File: src/rtl/csa_pkg.sv
// Shared constants for the pipelined carry-select adder/subtractor.
//   CSA_WIDTH  : default operand/result width
//   CSA_SEG_W  : default carry-select segment width
//   csa_mode_e : meaning of the 'sub' input (ADD=0, SUB=1)
package csa_pkg;

    localparam int CSA_WIDTH = 32;
    localparam int CSA_SEG_W = 8;

    typedef enum logic {
        MODE_ADD = 1'b0,
        MODE_SUB = 1'b1
    } csa_mode_e;

endpackage

File: src/rtl/csa_seg_dual.sv
// One carry-select segment: both candidate sums are formed in parallel so
// the stage only has to pick one once its incoming carry is known.
//   a, b       : SEG_W-bit segment operands
//   sum0, c0   : sum and carry-out assuming carry-in 0
//   sum1, c1   : sum and carry-out assuming carry-in 1
module csa_seg_dual #(
    parameter int SEG_W = 8
) (
    input  logic [SEG_W-1:0] a,
    input  logic [SEG_W-1:0] b,
    output logic [SEG_W-1:0] sum0,
    output logic [SEG_W-1:0] sum1,
    output logic             c0,
    output logic             c1
);

    assign {c0, sum0} = {1'b0, a} + {1'b0, b};
    assign {c1, sum1} = {1'b0, a} + {1'b0, b} + {{SEG_W{1'b0}}, 1'b1};

endmodule

File: src/rtl/pipelined_csa_addsub.sv
// Pipelined carry-select adder/subtractor with valid/ready handshaking.
// Stage k resolves segment k using the carry registered by stage k-1; the
// not-yet-processed upper operand bits travel alongside in skew registers.
//   clock, reset         : rising-edge clock, synchronous active-high reset
//   in_valid / in_ready  : operand handshake (a, b, cin, sub)
//   out_valid / out_ready: result handshake (s, cout, ovf, zero)
//   sub                  : 0 -> a+b+cin, 1 -> a-b (cout=1 means no borrow)
module pipelined_csa_addsub
    import csa_pkg::*;
#(
    parameter int WIDTH = CSA_WIDTH,
    parameter int SEG_W = CSA_SEG_W
) (
    input  logic             clock,
    input  logic             reset,
    input  logic             in_valid,
    output logic             in_ready,
    input  logic [WIDTH-1:0] a,
    input  logic [WIDTH-1:0] b,
    input  logic             cin,
    input  logic             sub,
    output logic             out_valid,
    input  logic             out_ready,
    output logic [WIDTH-1:0] s,
    output logic             cout,
    output logic             ovf,
    output logic             zero
);

    localparam int NSEG = WIDTH / SEG_W;

    logic             advance;
    logic [WIDTH-1:0] b_eff;
    logic             c_in;

    logic [NSEG-1:0]  v_r;
    logic [NSEG-1:0]  c_r;
    logic [WIDTH-1:0] s_r [NSEG];
    logic [WIDTH-1:0] a_r [NSEG-1];
    logic [WIDTH-1:0] b_r [NSEG-1];
    logic             ovf_r;
    logic             zero_r;

    logic [SEG_W-1:0] seg_a   [NSEG];
    logic [SEG_W-1:0] seg_b   [NSEG];
    logic [SEG_W-1:0] sum0    [NSEG];
    logic [SEG_W-1:0] sum1    [NSEG];
    logic [SEG_W-1:0] seg_sum [NSEG];
    logic [NSEG-1:0]  c0, c1, seg_cin, seg_cout;

    logic [WIDTH-1:0] s_nxt [NSEG];
    logic             ovf_nxt;

    assign advance  = !out_valid || out_ready;
    // Reset empties the pipe, so the block can always claim readiness then.
    assign in_ready = advance || reset;

    assign b_eff = (sub == MODE_SUB) ? ~b : b;
    assign c_in  = (sub == MODE_SUB) ? 1'b1 : cin;

    for (genvar k = 0; k < NSEG; k++) begin : g_seg
        if (k == 0) begin : g_first
            assign seg_a[k]   = a[SEG_W-1:0];
            assign seg_b[k]   = b_eff[SEG_W-1:0];
            assign seg_cin[k] = c_in;
        end else begin : g_rest
            assign seg_a[k]   = a_r[k-1][k*SEG_W +: SEG_W];
            assign seg_b[k]   = b_r[k-1][k*SEG_W +: SEG_W];
            assign seg_cin[k] = c_r[k-1];
        end

        csa_seg_dual #(.SEG_W(SEG_W)) u_seg (
            .a    (seg_a[k]),
            .b    (seg_b[k]),
            .sum0 (sum0[k]),
            .sum1 (sum1[k]),
            .c0   (c0[k]),
            .c1   (c1[k])
        );

        assign seg_sum[k]  = seg_cin[k] ? sum1[k] : sum0[k];
        assign seg_cout[k] = seg_cin[k] ? c1[k]   : c0[k];
    end

    always_comb begin
        for (int k = 0; k < NSEG; k++) begin
            s_nxt[k] = (k == 0) ? '0 : s_r[k-1];
            s_nxt[k][k*SEG_W +: SEG_W] = seg_sum[k];
        end
        // Carry into the MSB is recovered from the MSB sum bit: a ^ b ^ s.
        ovf_nxt = a_r[NSEG-2][WIDTH-1] ^ b_r[NSEG-2][WIDTH-1]
                ^ seg_sum[NSEG-1][SEG_W-1] ^ seg_cout[NSEG-1];
    end

    always_ff @(posedge clock) begin
        if (reset) begin
            v_r    <= '0;
            c_r    <= '0;
            ovf_r  <= 1'b0;
            zero_r <= 1'b0;
            for (int k = 0; k < NSEG; k++) begin
                s_r[k] <= '0;
            end
            for (int k = 0; k < NSEG - 1; k++) begin
                a_r[k] <= '0;
                b_r[k] <= '0;
            end
        end else if (advance) begin
            v_r <= {v_r[NSEG-2:0], in_valid};
            for (int k = 0; k < NSEG - 1; k++) begin
                s_r[k] <= s_nxt[k];
                c_r[k] <= seg_cout[k];
            end
            a_r[0] <= a;
            b_r[0] <= b_eff;
            for (int k = 1; k < NSEG - 1; k++) begin
                a_r[k] <= a_r[k-1];
                b_r[k] <= b_r[k-1];
            end
            // Bubbles leave zeros at the output rather than stale junk.
            if (v_r[NSEG-2]) begin
                s_r[NSEG-1] <= s_nxt[NSEG-1];
                c_r[NSEG-1] <= seg_cout[NSEG-1];
                ovf_r       <= ovf_nxt;
                zero_r      <= (s_nxt[NSEG-1] == '0);
            end else begin
                s_r[NSEG-1] <= '0;
                c_r[NSEG-1] <= 1'b0;
                ovf_r       <= 1'b0;
                zero_r      <= 1'b0;
            end
        end
    end

    // Low bits of the final skew registers are already resolved upstream.
    logic unused_skew;
    assign unused_skew = ^{a_r[NSEG-2], b_r[NSEG-2]};

    assign out_valid = v_r[NSEG-1];
    assign s         = s_r[NSEG-1];
    assign cout      = c_r[NSEG-1];
    assign ovf       = ovf_r;
    assign zero      = zero_r;

endmodule

File: config.mk
export PLATFORM = asap7
export DESIGN_NAME = pipelined_csa_addsub
export DESIGN_NICKNAME = d
export VERILOG_FILES = /design/src/rtl/csa_pkg.sv /design/src/rtl/csa_seg_dual.sv /design/src/rtl/pipelined_csa_addsub.sv
export SDC_FILE = /design/constraint.sdc
export NUM_CORES = 1
export LEC_CHECK = 0
export BUFFER_PORTS_ARGS = -buffer_cell BUFx2_ASAP7_75t_R
export CELL_PAD_IN_SITES_DETAIL_PLACEMENT = 1
export CELL_PAD_IN_SITES_GLOBAL_PLACEMENT = 2
export CORE_MARGIN = 1
export CORE_UTILIZATION = 37
export CORNER = TC
export DETAILED_ROUTE_END_ITERATION = 16
export PLACE_DENSITY_LB_ADDON = 0.1
export SKIP_LAST_GASP = 1
export SYNTH_ARGS = -nofsm -noshare
export SYNTH_HDL_FRONTEND = slang
export SYNTH_SLANG_ARGS = --single-unit
File: constraint.sdc
# times in ps, capacitances in fF
create_clock -name clock -period 596 [get_ports clock]
set_input_delay 178.8 -clock clock [delete_from_list [all_inputs] [get_ports clock]]
set_output_delay 178.8 -clock clock [all_outputs]
set_load 0.5 [all_outputs]
File: asap7_excerpts/config.mk
# Some lines of asap7/config.mk
# The design's config.mk overrides what is set with ?=.
export DONT_USE_CELLS          = *x1p*_ASAP7* *xp*_ASAP7*
export DONT_USE_CELLS          += SDF* ICG*
export MIN_ROUTING_LAYER       ?= M2
export MIN_CLK_ROUTING_LAYER   ?= M4
export MAX_ROUTING_LAYER       ?= M7
File: asap7_excerpts/tech.lef
# Some lines of asap7/lef/asap7_tech_1x_201209.lef
LAYER M1
  TYPE ROUTING ;
  DIRECTION VERTICAL ;
  PITCH 0.036 ;
  WIDTH 0.018 ;
END M1
LAYER M2
  TYPE ROUTING ;
  DIRECTION HORIZONTAL ;
  WIDTH 0.018 ;
  PITCH 0.045 0.036 ;
END M2
LAYER M3
  TYPE ROUTING ;
  DIRECTION VERTICAL ;
  PITCH 0.036 ;
  WIDTH 0.018 ;
END M3
LAYER M4
  TYPE ROUTING ;
  DIRECTION HORIZONTAL ;
  PITCH 0.048 ;
  WIDTH 0.024 ;
END M4
LAYER M5
  TYPE ROUTING ;
  DIRECTION VERTICAL ;
  PITCH 0.048 ;
  WIDTH 0.024 ;
END M5
LAYER M6
  TYPE ROUTING ;
  DIRECTION HORIZONTAL ;
  PITCH 0.064 ;
  WIDTH 0.032 ;
END M6
LAYER M7
  TYPE ROUTING ;
  DIRECTION VERTICAL ;
  PITCH 0.064 ;
  WIDTH 0.032 ;
  TYPE ROUTING ;
  DIRECTION VERTICAL ;
END M7
# Some lines of asap7/lef/asap7sc7p5t_28_R_1x_220121a.lef
SITE asap7sc7p5t
  CLASS CORE ;
  SIZE 0.054 BY 0.270 ;
END asap7sc7p5t
File: asap7_excerpts/setRC.tcl
# Some lines of asap7/setRC.tcl
# kohm/um and fF/um, for estimates until the routed wires are extracted.
set_layer_rc -layer M2 -resistance 4.62311E-02 -capacitance 1.84542E-01
set_layer_rc -layer M3 -resistance 3.63251E-02 -capacitance 1.53955E-01
set_layer_rc -layer M4 -resistance 2.03083E-02 -capacitance 1.89434E-01
set_layer_rc -layer M5 -resistance 1.93005E-02 -capacitance 1.71593E-01
set_layer_rc -layer M6 -resistance 1.18619E-02 -capacitance 1.76146E-01
set_layer_rc -layer M7 -resistance 1.25311E-02 -capacitance 1.47030E-01
set_wire_rc -signal -resistance 3.23151E-02 -capacitance 1.73323E-01
set_wire_rc -clock -resistance 5.13971E-02 -capacitance 1.44549E-01
File: asap7_excerpts/cells.lib
/* An excerpt, not the whole library; the values are those that the flow read. It holds, for a
   selection of cell families, the type with the most total area after synthesis of run 1. Some
   cells of the worst setup path after layout of run 1 are included. Some of that path's arcs have
   their delay table, with only the index points near the path's slews and loads. Where several
   tables fit an arc's edges, the slowest sets its delay; tables that set no delay on this path are
   left out. Further tables are examples, with their first few index points only. Units and nominal
   conditions, the same in each file, are given once. Everything else is left out. */
/* asap7/lib/NLDM/asap7sc7p5t_AO_RVT_TT_nldm_211120.lib.gz */
library (asap7sc7p5t_AO_RVT_TT_nldm_211120) {
  delay_model : table_lookup;
  capacitive_load_unit (1,ff);
  leakage_power_unit : "1pW";
  time_unit : "1ps";
  voltage_unit : "1V";
  input_threshold_pct_fall : 50;
  input_threshold_pct_rise : 50;
  nom_temperature : 25;
  nom_voltage : 0.7;
  output_threshold_pct_fall : 50;
  output_threshold_pct_rise : 50;
  slew_lower_threshold_pct_fall : 10;
  slew_lower_threshold_pct_rise : 10;
  slew_upper_threshold_pct_fall : 90;
  slew_upper_threshold_pct_rise : 90;
  operating_conditions (PVT_0P7V_25C) {
    process : 1;
    temperature : 25;
    voltage : 0.7;
  }
  lu_table_template (delay_template_7x7_x1) {
    variable_1 : input_net_transition;
    variable_2 : total_output_net_capacitance;
  }
  cell (AO221x1_ASAP7_75t_R) {
    area : 0.1458;
    pin (Y) {
      direction : output;
      function : "(A1 * A2) + (B1 * B2) + (C)";
      timing () {
        related_pin : "C";
        timing_sense : positive_unate;
        timing_type : combinational;
        when : "(A1 * !A2 * B1 * !B2)";
        cell_fall (delay_template_7x7_x1) {
          index_1 ("5, 10");
          index_2 ("1.44, 2.88, 5.76");
          values ( \
            "32.9187, 38.8571, 49.1869", \
            "34.1732, 40.1273, 50.4464" \
          );
        }
      }
    }
    pin (A1) {
      direction : input;
      capacitance : 0.47191;
    }
    pin (A2) {
      direction : input;
      capacitance : 0.437606;
    }
    pin (B1) {
      direction : input;
      capacitance : 0.517836;
    }
    pin (B2) {
      direction : input;
      capacitance : 0.484954;
    }
    pin (C) {
      direction : input;
      capacitance : 0.481658;
    }
  }
  cell (AO22x1_ASAP7_75t_R) {
    area : 0.13122;
    leakage_power () {
      value : 109.675;
    }
    pin (Y) {
      direction : output;
      function : "(A1 * A2) + (B1 * B2)";
    }
    pin (A1) {
      direction : input;
      capacitance : 0.373286;
    }
    pin (A2) {
      direction : input;
      capacitance : 0.408576;
    }
    pin (B1) {
      direction : input;
      capacitance : 0.396932;
    }
    pin (B2) {
      direction : input;
      capacitance : 0.423442;
    }
  }
}
/* asap7/lib/NLDM/asap7sc7p5t_OA_RVT_TT_nldm_211120.lib.gz */
library (asap7sc7p5t_OA_RVT_TT_nldm_211120) {
  lu_table_template (delay_template_7x7_x1) {
    variable_1 : input_net_transition;
    variable_2 : total_output_net_capacitance;
  }
  power_lut_template (power_template_7x7_x1) {
    variable_1 : input_transition_time;
    variable_2 : total_output_net_capacitance;
  }
  cell (OAI22x1_ASAP7_75t_R) {
    area : 0.1458;
    leakage_power () {
      value : 175.944;
    }
    pin (Y) {
      direction : output;
      function : "(!A1 * !A2) + (!B1 * !B2)";
      timing () {
        related_pin : "B2";
        timing_sense : negative_unate;
        timing_type : combinational;
        when : "(A1 * A2 * !B1)";
        cell_rise (delay_template_7x7_x1) {
          index_1 ("5, 10, 20");
          index_2 ("0.72, 1.44");
          values ( \
            "12.1484, 15.0023", \
            "13.6319, 16.5151", \
            "16.9102, 19.8147" \
          );
        }
      }
      internal_power () {
        related_pin : "B2";
        when : "(!A1 * A2 * !B1)";
        rise_power (power_template_7x7_x1) {
          index_1 ("5, 10, 20");
          index_2 ("0.72, 1.44, 2.88");
          values ( \
            "0.38288, 0.383716, 0.385269", \
            "0.376819, 0.376965, 0.381142", \
            "0.371713, 0.373731, 0.37633" \
          );
        }
      }
    }
    pin (A1) {
      direction : input;
      capacitance : 1.07027;
    }
    pin (A2) {
      direction : input;
      capacitance : 1.2082;
    }
    pin (B1) {
      direction : input;
      capacitance : 0.978748;
    }
    pin (B2) {
      direction : input;
      capacitance : 1.12179;
    }
  }
}
/* asap7/lib/NLDM/asap7sc7p5t_SEQ_RVT_TT_nldm_220123.lib */
library (asap7sc7p5t_SEQ_RVT_TT_nldm_220123) {
  power_lut_template (passive_power_template_7x1) {
    variable_1 : input_transition_time;
  }
  cell (DFFHQNx1_ASAP7_75t_R) {
    area : 0.2916;
    leakage_power () {
      value : 229.737;
    }
    pin (QN) {
      direction : output;
      function : "IQN";
    }
    pin (CLK) {
      direction : input;
      capacitance : 0.474736;
      internal_power () {
        when : "(!D * !QN)";
        fall_power (passive_power_template_7x1) {
          index_1 ("5, 10");
          values ( \
            "0.573837, 0.570405" \
          );
        }
      }
    }
    pin (D) {
      direction : input;
      capacitance : 0.558822;
    }
    ff (IQN,IQNN) {
      clocked_on : "CLK";
      next_state : "!D";
    }
  }
}
/* asap7/lib/NLDM/asap7sc7p5t_SIMPLE_RVT_TT_nldm_211120.lib.gz */
library (asap7sc7p5t_SIMPLE_RVT_TT_nldm_211120) {
  lu_table_template (delay_template_7x7_x1) {
    variable_1 : input_net_transition;
    variable_2 : total_output_net_capacitance;
  }
  cell (AND3x1_ASAP7_75t_R) {
    area : 0.08748;
    pin (Y) {
      direction : output;
      function : "(A * B * C)";
      timing () {
        related_pin : "B";
        timing_sense : positive_unate;
        timing_type : combinational;
        cell_rise (delay_template_7x7_x1) {
          index_1 ("5, 10");
          index_2 ("0.72, 1.44, 2.88");
          values ( \
            "22.9573, 26.7061, 33.1734", \
            "24.1001, 27.8392, 34.2918" \
          );
        }
      }
    }
    pin (A) {
      direction : input;
      capacitance : 0.589755;
    }
    pin (B) {
      direction : input;
      capacitance : 0.553015;
    }
    pin (C) {
      direction : input;
      capacitance : 0.55229;
    }
  }
  cell (OR4x1_ASAP7_75t_R) {
    area : 0.10206;
    pin (Y) {
      direction : output;
      function : "(A) + (B) + (C) + (D)";
      timing () {
        related_pin : "D";
        timing_sense : positive_unate;
        timing_type : combinational;
        cell_fall (delay_template_7x7_x1) {
          index_1 ("20, 40");
          index_2 ("2.88, 5.76, 11.52");
          values ( \
            "50.2253, 61.2706, 80.98", \
            "53.5922, 64.6341, 84.3385" \
          );
        }
      }
    }
    pin (A) {
      direction : input;
      capacitance : 0.596175;
    }
    pin (B) {
      direction : input;
      capacitance : 0.551855;
    }
    pin (C) {
      direction : input;
      capacitance : 0.547777;
    }
    pin (D) {
      direction : input;
      capacitance : 0.567232;
    }
  }
  cell (XNOR2x1_ASAP7_75t_R) {
    area : 0.17496;
    pin (Y) {
      direction : output;
      function : "(A * B) + (!A * !B)";
      timing () {
        related_pin : "A";
        timing_sense : positive_unate;
        timing_type : combinational;
        when : "B";
        cell_fall (delay_template_7x7_x1) {
          index_1 ("20, 40, 80");
          index_2 ("0.72, 1.44");
          values ( \
            "22.6639, 24.9484", \
            "27.9816, 30.2574", \
            "35.312, 37.8061" \
          );
        }
      }
    }
    pin (A) {
      direction : input;
      capacitance : 1.51956;
    }
    pin (B) {
      direction : input;
      capacitance : 1.51635;
    }
  }
  cell (XNOR2x2_ASAP7_75t_R) {
    area : 0.16038;
    leakage_power () {
      value : 236.537;
    }
    pin (Y) {
      direction : output;
      function : "(A * B) + (!A * !B)";
    }
    pin (A) {
      direction : input;
      capacitance : 0.972655;
    }
    pin (B) {
      direction : input;
      capacitance : 0.940348;
    }
  }
}
# Word-level counts from Yosys, hierarchy flattened
# Memory sizes are Yosys's and may differ from the RTL's.
# Cells that the tools add are included.
[totals] ramBits=320 input_bits=70 output_inout_bits=37 ff_bits=10 n_memories=3 word_cells=71
[classes] n_mux=37 n_bitwise=15 n_addsub=8 n_reduce_logical=4
[mem_list] memory="s_r" depth=4 width=32 rd=4 rd_clocked_by_memory_dff=0 write_ports=4 line_no="pipelined_csa_addsub.sv:38" source="logic [WIDTH-1:0] s_r [NSEG];"
[mem_list] memory="a_r" depth=3 width=32 rd=3 rd_clocked_by_memory_dff=0 write_ports=3 line_no="pipelined_csa_addsub.sv:39" source="logic [WIDTH-1:0] a_r [NSEG-1];"
[mem_list] memory="b_r" depth=3 width=32 rd=3 rd_clocked_by_memory_dff=0 write_ports=3 line_no="pipelined_csa_addsub.sv:40" source="logic [WIDTH-1:0] b_r [NSEG-1];"
[op_table] operator="$mux 32" n=12
[op_table] operator="$add 8x8->9" n=4
[op_table] operator="$add 9x1->9 const B" n=4
[op_table] operator="$logic_not 32->1" n=1
[op_table] operator="$mux 8" n=4
[op_table] operator="$not 32->32" n=1
[op_table] operator="$mux 1" n=21
[op_table] operator="$or 1x1->1" n=11
[op_table] operator="$xor 1x1->1" n=3
[op_table] operator="$logic_or 1x1->1" n=2
[op_table] operator="$logic_not 1->1" n=1

# Longest topological paths before layout
# Gate-level depths: netlist of run 1.
[logic_depth] depth_word=7 ltp_mapped=15

# Hierarchy
# Synthesis of run 1 repeated with hierarchy kept, for this count alone.
[unflattened] cells_unflattened=892 hier_area_um2=132.751
[modules_own_cells] mod="pipelined_csa_addsub" instances=1 seq_area_each_um2=54.238 area_each_um2=104.466 cells_each=676
[modules_own_cells] mod="csa_seg_dual" instances=4 seq_area_each_um2=0.000 area_each_um2=7.071 cells_each=54

# Least setup slack after synthesis of run 1
# No wires, ideal clock.
[synth_timing] path_kind="input to register" startpoint="in sub" endpoint="mem s_r[0][7] in the netlist's numbering" path_buffers=4 setup_slack_ps=-17.4 t_arrival_ps=593.3 path_stages=14 required_time_ps=575.9 path_cell_list="BUFx4f > BUFx2 > BUFx2 > BUFx2 > XOR2x2 > FAx1 > XNOR2x2 > XNOR2x2 > INVx1 > AND3x1 > NAND2x1 > OR4x1 > XNOR2x1 > OAI22x1"
[synth_lines] element="start, declared" line_no="pipelined_csa_addsub.sv:21" source="input logic sub,"
[synth_lines] element="end, declared" line_no="pipelined_csa_addsub.sv:38"

# The excerpt's cells in the synthesized netlist of run 1
[synth_cell_usage] cell="DFFHQNx1" n=186 total_area_um2=54.238
[synth_cell_usage] cell="OAI22x1" n=129 total_area_um2=18.808
[synth_cell_usage] cell="XNOR2x2" n=69 total_area_um2=11.066
[synth_cell_usage] cell="AO22x1" n=47 total_area_um2=6.167
[synth_cell_usage] cell="AO221x1" n=7 total_area_um2=1.021
[synth_cell_usage] cell="AND3x1" n=8 total_area_um2=0.700
[synth_cell_usage] cell="XNOR2x1" n=2 total_area_um2=0.350
[synth_cell_usage] cell="OR4x1" n=3 total_area_um2=0.306
[synth_cell_usage] cell="types not in the excerpt (30)" n=338 total_area_um2=30.122
[synth_cell_usage] cell="total" n=789 total_area_um2=122.778

# Cell delays on the worst setup path of the routed design of run 1
# With extracted wires. A load is pins plus wire; the timer also models wire resistance, so a delay can differ from the table's value at that load.
[layout_path_start] path_kind="input to register" port_arrival_ps=178.8
[layout_path_arcs] cell="BUFx2" arc="A to Y" edges="rise to rise" wire_delay_in_ps=0.0 input_slew_ps=0.1 fanout=7 load_fF=5.17 cell_delay_ps=23.3
[layout_path_arcs] cell="XNOR2x2" arc="B to Y" edges="rise to fall" wire_delay_in_ps=0.3 input_slew_ps=27.4 fanout=5 load_fF=4.53 cell_delay_ps=46.5
[layout_path_arcs] cell="AND5x1" arc="D to Y" edges="fall to fall" wire_delay_in_ps=0.5 input_slew_ps=23.6 fanout=1 load_fF=0.59 cell_delay_ps=28.4
[layout_path_arcs] cell="AO221x1" arc="C to Y" edges="fall to fall" wire_delay_in_ps=0.0 input_slew_ps=8.2 fanout=4 load_fF=3.97 cell_delay_ps=43.3
[layout_path_arcs] cell="FAx1" arc="CI to CON" edges="fall to rise" wire_delay_in_ps=0.6 input_slew_ps=35.1 fanout=2 load_fF=1.75 cell_delay_ps=36.4
[layout_path_arcs] cell="XNOR2x2" arc="A to Y" edges="rise to fall" wire_delay_in_ps=0.1 input_slew_ps=52.3 fanout=1 load_fF=0.93 cell_delay_ps=43.9
[layout_path_arcs] cell="XNOR2x2" arc="B to Y" edges="fall to fall" wire_delay_in_ps=0.1 input_slew_ps=10.4 fanout=2 load_fF=1.83 cell_delay_ps=28.3
[layout_path_arcs] cell="INVx1" arc="A to Y" edges="fall to rise" wire_delay_in_ps=0.2 input_slew_ps=13.5 fanout=1 load_fF=0.63 cell_delay_ps=9.3
[layout_path_arcs] cell="AND3x1" arc="B to Y" edges="rise to rise" wire_delay_in_ps=0.0 input_slew_ps=9.8 fanout=1 load_fF=1.07 cell_delay_ps=25.8
[layout_path_arcs] cell="NAND2x1" arc="B to Y" edges="rise to fall" wire_delay_in_ps=0.1 input_slew_ps=16.2 fanout=3 load_fF=2.67 cell_delay_ps=15.8
[layout_path_arcs] cell="OR4x1" arc="D to Y" edges="fall to fall" wire_delay_in_ps=0.1 input_slew_ps=22.4 fanout=3 load_fF=3.48 cell_delay_ps=52.8
[layout_path_arcs] cell="XNOR2x1" arc="A to Y" edges="fall to fall" wire_delay_in_ps=0.4 input_slew_ps=34.0 fanout=1 load_fF=1.22 cell_delay_ps=27.9
[layout_path_arcs] cell="OAI22x1" arc="B2 to Y" edges="fall to rise" wire_delay_in_ps=0.1 input_slew_ps=16.0 fanout=1 load_fF=0.63 cell_delay_ps=15.2
[layout_capture] t_arrival_ps=578.5 required_time_ps=655.0 setup_slack_ps=76.5

==> run metrics, run 1 <==
Std-Cell Core Area=328 um^2; most common library cell in the layout ignoring fill and taps=DFFHQNx1; biggest area consumer among synthesized cells=DFFHQNx1; endpoints failing setup=0; power density over the cells=6360 mW/mm^2; TritonCTS clock tree=done; clock edge transition at the registers on the reported setup and hold paths=around 17 ps; drt initial violations=159; fraction of layout cells with a size suffix above 1=0.346; leading cell types by total area after synthesis=DFFHQNx1, OAI22x1, XNOR2x2; all-layer global routing usage=0.0669; H-Tree Level Count=4; clock insertion delay at the later pin of the skew report=a little under 90 ps; final weighted congestion of routability-driven global placement=about 0.53; count of buffers from port buffering=106; WL/cell=2.20 um; total of cells resized after clock tree synthesis=0; Die Outline Area=around 410 um^2; fraction of synthesized cell area in xor and xnor cells=0.122; Clk Tree Root Cell=BUFx4; compound-cell area share of the yosys netlist=0.264; Setup crit start kind=input pin; Primary FF master, synth=DFFHQNx1; required time reported for the critical path endpoint=roughly 650 ps; final critical-path required period=~520 ps; highest fanout seen on the critical path=7; number of distinct standard cells referenced by the synthesized netlist=38; dominant combinational cell family by area after synthesis=compound AO/OA/AOI/OAI gates; diodes inserted=0; max-slew violation total from the final report=0; crit share post-route=0.872; synthesized netlist net count=871; proportion of netlist area held by the largest area contributor=0.442; area fraction in and, or, nand and nor cells after synthesis=0.0666; critical path capture point type=register; ANT nets after route=0; status=finished, final reports clean; Hold Slack=47.8 ps; Total Power Consumption=0.883 mW; worst supply voltage drop on vdd=1.93 mV; Max Root-Sink Buffers=2; number of design rule violations left after detail routing=0; wire length of the first global-routing pass=roughly 3.5 mm; Yosys reg bits=around 190; vias in the first global route=around 6.9k; proportion of synthesized chip area in sequential cells=0.442; average footprint of a synthesized cell=about 0.16 um^2; DRT Wirelength=between 2 and 2.5 mm; actual slew at the worst max-slew pin=between 200 and 300 ps; setup bufs post-CTS=0; most used cells in the layout excluding fill and tap cells=DFFHQNx1, OAI22x1, BUFx2, INVx1, XNOR2x2; pin count of the biggest net entering global routing=roughly 110; vias=7174; synthesized instance count=789; yosys synthesis warning count=1; data arrival time of the critical path=just under 600 ps; chip height=a little over 20 um; final hold violations=0; number of iterations in the first detailed-routing pass=4; Filler cells=1812; RSZ-0062 raised after global routing=false; IO Pins=between 100 and 150; number of nets in the final layout=~960; number of buffers inserted during clock tree synthesis=17; area delta synth->final=13.1%; P_leak=113 nW; count of maximum capacitance violations=0; Netlist Area Pre-Place=around 120 um^2; total number of placement rows=67; routed via count divided by cell count=approximately 7.0; share of synthesized cell area in full adder, half adder and majority cells=0.0381; number of sinks handled by clock tree synthesis=around 190; async set-reset flop share out of synthesis=0; hold bufs inserted after CTS=0; clock skew=roughly 6.8 ps; class of the tightest hold or removal check=reg2reg; grt ovf=0; dpl hpwl=around 1.7 mm; worst rel slew slack=0.145; Crit Path Category=in2reg; die width=~20 um; initial standard-cell utilization of the core=0.374; fmax=around 1900 MHz
-- power breakdown --
part / switching, mW / internal [mW]
Sequential: 0.0225 / 0.399
Combinational: 0.0558 / 0.0667
Clock: 0.143 / 0.195
Total: 0.222 / 0.661
-- sequential cells by signal (all words and copies together), names as in the netlist --
register and flops:
s_r 80, b_r 48, zero 1, a_r 48
ovf 1, v_r 4, c_r 4
-- logic make-up after synthesis --
| kind of cell | count (synthesis) |
|---|---|
| AO/OA/AOI/OAI | 238 |
| XOR/XNOR | 93 |
| adder cells (fa/ha/maj) | 29 |
| buffers and inverters | 155 |
| flip-flops | 186 |
| AND/OR/NAND/NOR | 88 |
-- synth_stat cells, types with 8 or more instances --
cell type    n
BUFx2       44
NOR2x1      13
XOR2x2      22
MAJx2       17
AO21x1      15
OAI22x1    129
DFFHQNx1   186
INVx1      106
XNOR2x2     69
AND2x2      11
FAx1        12
AND3x1       8
NAND2x1     16
AO32x1      10
AO22x1      47
OR2x2       17
-- per-stage QoR --
step / utilization / std cells / cell area (um^2) / TNS (ps) / setup WS, ps
4_1_cts: 0.422 / 1020 / 138 / 0 / 79.8
3_3_place_gp: 0.401 / 989 / 132 / 0 / 6.11
2_1_floorplan: - / 789 / 123 / 0 / 1.18
5_1_grt: 0.423 / 1021 / 139 / 0 / 69.4
3_5_place_dp: 0.401 / 989 / 132 / -1.26 / -1.26
6_report: 0.423 / 1021 / 139 / 0 / 76.5
-- path summary, 6_finish.rpt --
| check | slack (ps) | cells after the start | from | endpoint |
|---|---|---|---|---|
| min reg2reg | 48 | 1 | s_r[0][40] | s_r[0][72] |
| max reg2reg | 114 | 12 | b_r[0][48] | c_r[2] |
| min | 48 | 1 | s_r[0][40] | s_r[0][72] |
| max | 77 | 13 | a[1] | s_r[0][7] |
-- critical path, cell delays in order --
cell,delay (ps)
BUFx2,23
XNOR2x2,46
AND5x1,28
AO221x1,43
FAx1,36
XNOR2x2,44
XNOR2x2,28
INVx1,9
AND3x1,26
NAND2x1,16
OR4x1,53
XNOR2x1,28
OAI22x1,15
-- per-layer routing --
metal / global-route usage / vias to the layer above / wire length, um
M3: 0.114 / 215 / 936
M7: 0 / - / 0
M4: 0.0222 / 57 / 126
M6: 0 / 0 / 0
M5: 0.0186 / 0 / 58
M2: 0.175 / 4002 / 1120
M1: - / 2900 / -
-- layout make-up --
cell class                      instances  area (um^2)  share of cell area
Timing Repair Buffer                  115         9.04              0.0651
Multi-Input combinational cell        448         60.3               0.434
Clock inverter                          8         1.36             0.00977
Sequential cell                       186         54.2               0.391
Tap cell                              134         3.91              0.0281
Clock buffer                           23         5.29              0.0381
Inverter                              107         4.74              0.0341
(Power assumes the default switching activity.)
==> inputs of run 2 (changes only) <==
--- a/config.mk
+++ b/config.mk
@@ -9,10 +9,11 @@
 export CELL_PAD_IN_SITES_DETAIL_PLACEMENT = 1
 export CELL_PAD_IN_SITES_GLOBAL_PLACEMENT = 2
 export CORE_MARGIN = 1
-export CORE_UTILIZATION = 37
+export CORE_UTILIZATION = 41
 export CORNER = TC
 export DETAILED_ROUTE_END_ITERATION = 16
 export PLACE_DENSITY_LB_ADDON = 0.1
+export RECOVER_POWER = 25
 export SKIP_LAST_GASP = 1
 export SYNTH_ARGS = -nofsm -noshare
 export SYNTH_HDL_FRONTEND = slang
==> constraint.sdc (replaced) <==
# times in ps, capacitances in fF
create_clock -name clock -period 500 [get_ports clock]
set_input_delay 150 -clock clock [delete_from_list [all_inputs] [get_ports clock]]
set_output_delay 150 -clock clock [all_outputs]
set_load 0.5 [all_outputs]
==> run 2 against run 1 <==
Against the previous run:
- largest cell class unchanged
- design area up 0.68%
- critical path type is now reg2reg
- the run now ends with capacitance limit, slew limit unresolved
- worst hold slack worse by 1.7 ps
- critical path depth down 1
- routed wire length down 2.7%
- global-route usage up 0.64 points
==> run metrics, run 2 (same netlist as run 1, synthesis figures left out) <==
status=finished with violations (was finished, final reports clean); failing checks=capacitance limit, slew limit; count of cells along the worst register-to-register path=12 (unchanged); Std-Cell Core Area=293 um^2 (was 328 um^2); DRT Wirelength=2.18 mm (was 2.24 mm); pre-CTS worst setup slack=-36.8 ps (was -1.26 ps); max reg flops=80 (unchanged); initial standard-cell utilization of the core=0.419 (was 0.374); CP delay by family, top=adder cells (was XOR/XNOR gates); final weighted congestion of routability-driven global placement=0.534 (was 0.531); Endpoint, Worst Hold=a_r[0][63] (was s_r[0][72]); wire length of the first global-routing pass=3.51 mm (was 3.53 mm); count of buffers from port buffering=106 (unchanged); power density over the cells=7410 mW/mm^2 (was 6360 mW/mm^2); clock skew=6.24 ps (was 6.77 ps); Die Outline Area=373 um^2 (was 409 um^2); fmax=roughly 2200 MHz; count of maximum capacitance violations=1 (was 0); number of nets in the final layout=979 (was 957); vias in the first global route=7104 (was 6947); Largest Register=s_r (unchanged); max-slew violation total from the final report=91 (was 0); worst reg2reg setup slack=41 ps (was 114 ps); Reg2Reg Launch Point=b_r[0][8] (was b_r[0][48]); clock insertion delay at the later pin of the skew report=86 ps (was 87 ps); delay of the slowest critical-path stage=72 ps (was 53 ps); Post-DP Area=134 um^2 (was 132 um^2); highest fanout seen on the critical path=4 (was 7); Slowest cell on crit path=DFFHQNx1 (was OR4x1); M3 wirelength from detailed routing=925 um (was 936 um); Crit Path Category=reg2reg (was in2reg); number of iterations in the first detailed-routing pass=3 (was 4); Filler cells=1722 (was 1812); number of sinks handled by clock tree synthesis=186 (unchanged); crit share post-route=0.919; fraction of layout cells with a size suffix above 1=0.362 (was 0.346); most common library cell in the layout ignoring fill and taps=DFFHQNx1 (unchanged); most used cells in the layout excluding fill and tap cells=DFFHQNx1, OAI22x1, BUFx2, INVx1, XNOR2x2 (unchanged); reg2reg end=s_r[0][47] (was c_r[2]); Max Root-Sink Buffers=2 (unchanged); class of the tightest hold or removal check=reg2reg (unchanged); final hold violations=0 (unchanged); Clk Tree Root Cell=BUFx4 (unchanged); IO Pins=107 (unchanged); worst path cell trace=OR2x2 > MAJx2 > MAJx2 > MAJx2 > INVx1 > FAx1 > FAx1 > XNOR2x2 > XNOR2x2 > AND3x1 > XNOR2x2 > OAI22x1 (was BUFx2 > XNOR2x2 > AND5x1 > AO221x1 > FAx1 > XNOR2x2 > XNOR2x2 > INVx1 > AND3x1 > NAND2x1 > OR4x1 > XNOR2x1 > OAI22x1); chip height=19.3 um (was 20.2 um); diodes inserted=0 (unchanged); first element of the critical path=b_r[0][8] (was a[1]); start point of the worst hold path=a_r[0][31] (was s_r[0][40]); Detail Route M4 WL=120 um (was 126 um); endpoints failing setup=0 (unchanged); total of cells resized after clock tree synthesis=0 (unchanged); ANT nets after route=0 (unchanged); Hold Slack=46.2 ps (was 47.8 ps); Setup crit start kind=register (was input pin); routed via count divided by cell count=6.98 (was 7.03); H-Tree Level Count=4 (unchanged); RSZ-0062 raised after global routing=false (unchanged); required time reported for the critical path endpoint=563 ps (was 655 ps); worst supply voltage drop on vdd=2.49 mV (was 1.93 mV); data arrival time of the critical path=523 ps (was 578 ps); sum of routed wire segments on M2=1.07 mm (was 1.12 mm); setup bufs post-CTS=0 (unchanged); largest registers=s_r (80), a_r (48), b_r (48) (unchanged); hold bufs inserted after CTS=0 (unchanged); die width=19.3 um (was 20.2 um); dpl hpwl=1.64 mm (was 1.66 mm); TritonCTS clock tree=done (unchanged); Finished Cell Area=140 um^2 (was 139 um^2); Levels on crit path=12 (was 13); grt ovf=0 (unchanged); drt initial violations=244 (was 159); vias=7227 (was 7174); Final TNS setup=0 ps (unchanged); P_leak=113 nW (about the same); actual slew at the worst max-slew pin=434 ps (was 274 ps); number of design rule violations left after detail routing=0 (unchanged); final critical-path required period=459 ps; final design utilization=0.477 (was 0.423); total number of placement rows=63 (was 67); critical path capture point type=register (unchanged); pin count of the biggest net entering global routing=101 (was 108); Min-Delay Path Depth=1 (unchanged); least setup slack across all paths after layout=40.6 ps (was 76.5 ps); worst rel slew slack=-0.357 (was 0.145); area delta synth->final=13.8% (was 13.1%); WL/cell=2.11 um (was 2.20 um); number of buffers inserted during clock tree synthesis=17 (unchanged); total buffers and inverters traversed by the critical path=1 (was 2); all-layer global routing usage=0.0733 (was 0.0669); clock edge transition at the registers on the reported setup and hold paths=20 ps (was 17 ps)
run 2: stage by stage:
| stage | instances | total power, mW |
|---|---|---|
| floorplan | 789 | 0.640 |
| global placement | 1004 | 0.669 |
| detailed placement | 1004 | 0.672 |
| CTS | 1036 | 1.04 |
| global route | 1036 | 1.06 |
| finish | 1036 | 1.04 |
run 2: report_power, final:
part / switching, mW / leakage, nW / total (mW) / internal (mW)
sequential: 0.0270 / 41.6 / 0.502 / 0.475
combinational: 0.0670 / 62.8 / 0.152 / 0.0854
clock: 0.177 / 8.30 / 0.381 / 0.204
total: 0.271 / 113 / 1.04 / 0.765
run 2: worst max-delay path by stage:
stage and to:
5_1_grt s_r[0][47], 3_3_place_gp c_r[0], 2_1_floorplan s_r[0][7], 3_5_place_dp c_r[0], 6_report s_r[0][47], 4_1_cts s_r[0][47]
run 2: cell type report:
| class | instances | area (um^2) | area share |
|---|---|---|---|
| clock buffers | 21 | 4.52 | 0.0323 |
| multi-input cells | 448 | 60.3 | 0.432 |
| inverters | 107 | 4.71 | 0.0337 |
| well taps | 126 | 3.67 | 0.0263 |
| clock inverters | 11 | 1.79 | 0.0128 |
| flip-flops and latches | 186 | 54.2 | 0.388 |
| repair buffers | 137 | 10.5 | 0.0753 |
run 2: layer usage:
metal / up-vias / GRT usage / share of wire
M3: 224 / 0.127 / 0.42
M7: - / 0 / 0
M1: 2945 / - / -
M5: 0 / 0.0227 / 0.030
M6: 0 / 0 / 0
M2: 3997 / 0.190 / 0.49
M4: 61 / 0.0230 / 0.055
run 2: worst reg2reg max path, delay by kind of cell (launching register included):
family	cells	stage delay (ps)
simple gates	2	63
fa+ha+maj	5	163
xor+xnor	3	113
compound gates	1	14
buf+inv	1	12
flops	1	72
==> inputs of run 3 (changes only) <==
--- a/config.mk
+++ b/config.mk
@@ -9,8 +9,9 @@
 export CELL_PAD_IN_SITES_DETAIL_PLACEMENT = 1
 export CELL_PAD_IN_SITES_GLOBAL_PLACEMENT = 2
 export CORE_MARGIN = 1
-export CORE_UTILIZATION = 41
+export CORE_UTILIZATION = 42
 export CORNER = TC
+export CTS_BUF_LIST = BUFx8_ASAP7_75t_R
 export DETAILED_ROUTE_END_ITERATION = 16
 export PLACE_DENSITY_LB_ADDON = 0.1
 export RECOVER_POWER = 25
==> run 3 against run 2 <==
Against the previous run:
- the run still ends with capacitance limit, slew limit unresolved
- global-route usage about the same
- power down 7.3%
- die area down 2.1%
- first-iteration DRC count down 9.8%
- clock power down 20%
- sequential cell count unchanged
- critical endpoint is now s_r[0][7]
==> run metrics, run 3 (same netlist as run 1, synthesis figures left out) <==
status=finished with violations (unchanged); failing checks=capacitance limit, slew limit (unchanged); actual slew at the worst max-slew pin=438 ps (was 434 ps); Hold Slack=49.2 ps (was 46.2 ps); wire length of the first global-routing pass=3.46 mm (was 3.51 mm); clock insertion delay at the later pin of the skew report=66 ps (was 86 ps); setup bufs post-CTS=0 (unchanged); IO Pins=107 (unchanged); Slowest cell on crit path=OR4x1 (was DFFHQNx1); max-slew violation total from the final report=171 (was 91); RSZ-0062 raised after global routing=false (unchanged); clock skew=4.98 ps (was 6.24 ps); Crit Path Category=in2reg (was reg2reg); area delta synth->final=12.6% (was 13.8%); P_leak=110 nW (was 113 nW); Filler cells=1754 (was 1722); grt ovf=0 (unchanged); critical path capture point type=register (unchanged); pre-CTS worst setup slack=-36.1 ps (was -36.8 ps); Final TNS setup=0 ps (unchanged); DRT Wirelength=2.17 mm (was 2.18 mm); crit share post-route=0.953 (was 0.919); routed via count divided by cell count=6.94 (was 6.98); diodes inserted=0 (unchanged); Most Frequent Cell on Critical Path=XNOR2x2; delay of the slowest critical-path stage=47 ps (was 72 ps); least setup slack across all paths after layout=23.6 ps (was 40.6 ps); dpl hpwl=1.64 mm (about the same); Setup crit start kind=input pin (was register); chip height=19.1 um (was 19.3 um); highest fanout seen on the critical path=4 (unchanged); drt initial violations=220 (was 244); vias=7194 (was 7227); number of iterations in the first detailed-routing pass=6 (was 3); data arrival time of the critical path=517 ps (was 523 ps); power density over the cells=6940 mW/mm^2 (was 7410 mW/mm^2); initial standard-cell utilization of the core=0.423 (was 0.419); worst path cell trace=BUFx2 > AND2x4 > MAJx2 > OR2x2 > AO221x1 > FAx1 > XNOR2x2 > XNOR2x2 > INVx1 > AND3x1 > NAND2x1 > OR4x1 > XNOR2x1 > OAI22x1 (was OR2x2 > MAJx2 > MAJx2 > MAJx2 > INVx1 > FAx1 > FAx1 > XNOR2x2 > XNOR2x2 > AND3x1 > XNOR2x2 > OAI22x1); final critical-path required period=476 ps (was 459 ps); endpoints failing setup=0 (unchanged); final hold violations=0 (unchanged); Post-DP Area=134 um^2 (about the same); TritonCTS clock tree=done (unchanged); largest registers=s_r (80), a_r (48), b_r (48) (unchanged); die width=19.1 um (was 19.3 um); count of maximum capacitance violations=1 (unchanged); number of design rule violations left after detail routing=0 (unchanged); WL/cell=2.09 um (was 2.11 um); number of buffers inserted during clock tree synthesis=17 (unchanged); vias in the first global route=7047 (was 7104); total of cells resized after clock tree synthesis=0 (unchanged); fraction of layout cells with a size suffix above 1=0.361 (was 0.362); ANT nets after route=0 (unchanged); Total Power Consumption=0.960 mW (was 1.04 mW); number of nets in the final layout=980 (was 979); Largest Register=s_r (unchanged); Max Root-Sink Buffers=2 (unchanged); worst supply voltage drop on vdd=2.59 mV (was 2.49 mV); clock edge transition at the registers on the reported setup and hold paths=19 ps (was 20 ps); class of the tightest hold or removal check=reg2reg (unchanged); max reg flops=80 (unchanged); pin count of the biggest net entering global routing=108 (was 101); total number of placement rows=63 (unchanged); all-layer global routing usage=0.0732 (was 0.0733); worst rel slew slack=-0.367 (was -0.357); required time reported for the critical path endpoint=541 ps (was 563 ps); Std-Cell Core Area=290 um^2 (was 293 um^2); H-Tree Level Count=4 (unchanged); Die Outline Area=365 um^2 (was 373 um^2); final weighted congestion of routability-driven global placement=0.527 (was 0.534); most used cells in the layout excluding fill and tap cells=DFFHQNx1, OAI22x1, BUFx2, INVx1, XNOR2x2 (unchanged); most common library cell in the layout ignoring fill and taps=DFFHQNx1 (unchanged); Finished Cell Area=138 um^2 (was 140 um^2); number of sinks handled by clock tree synthesis=186 (unchanged); Clk Tree Root Cell=BUFx8 (was BUFx4); count of buffers from port buffering=106 (unchanged); fmax=2100 MHz (was 2180 MHz); hold bufs inserted after CTS=0 (unchanged)
[run 3: changes by cell type in the layout (fill, tap and decap cells not counted), sizes merged]
cell,before,now
INV,115,118
BUF,158,157
CKINVDC,3,2
[run 3: final cells by class]
type,instances,area [um^2],share of cell area
Clock buffer,19,3.32,0.0240
Clock inverter,13,1.55,0.0112
Inverter,107,4.71,0.0341
Multi-Input combinational cell,448,60.3,0.436
Sequential cell,186,54.2,0.392
Tap cell,126,3.67,0.0266
Timing Repair Buffer,138,10.5,0.0759
[run 3: per-stage QoR]
stage | cells | util
after floorplan | 789 | -
after global placement | 1005 | 0.461
after detailed placement | 1005 | 0.461
after CTS | 1037 | 0.477
after global routing | 1037 | 0.476
final | 1037 | 0.476
[run 3: path summary, 6_finish.rpt]
check / from / end / slack [ps] / cells after the start
max: b[1] / s_r[0][7] / 24 / 14
min: a_r[0][31] / a_r[0][63] / 49 / 1
max reg2reg: b_r[0][8] / s_r[0][47] / 44 / 12
min reg2reg: a_r[0][31] / a_r[0][63] / 49 / 1
[run 3: per-layer routing]
layer	track usage	routed length (um)	up-vias
M1	-	-	2946
M2	0.190	1080	3968
M3	0.127	911	215
M4	0.0232	113	65
M5	0.0206	60	0
M6	0	0	0
M7	0	0	-
[run 3: worst max-delay path, delay by kind of cell]
kind	cells	cell delay, ps
AND/OR/NAND/NOR	5	129
XOR/XNOR	3	99
adder cells (fa/ha/maj)	2	57
AO/OA/AOI/OAI	2	51
buffers and inverters	2	29
[run 3: power breakdown]
| group | internal (mW) | total [mW] | switching [mW] |
|---|---|---|---|
| registers | 0.474 | 0.501 | 0.0263 |
| logic | 0.0867 | 0.155 | 0.0680 |
| clock network | 0.141 | 0.305 | 0.163 |
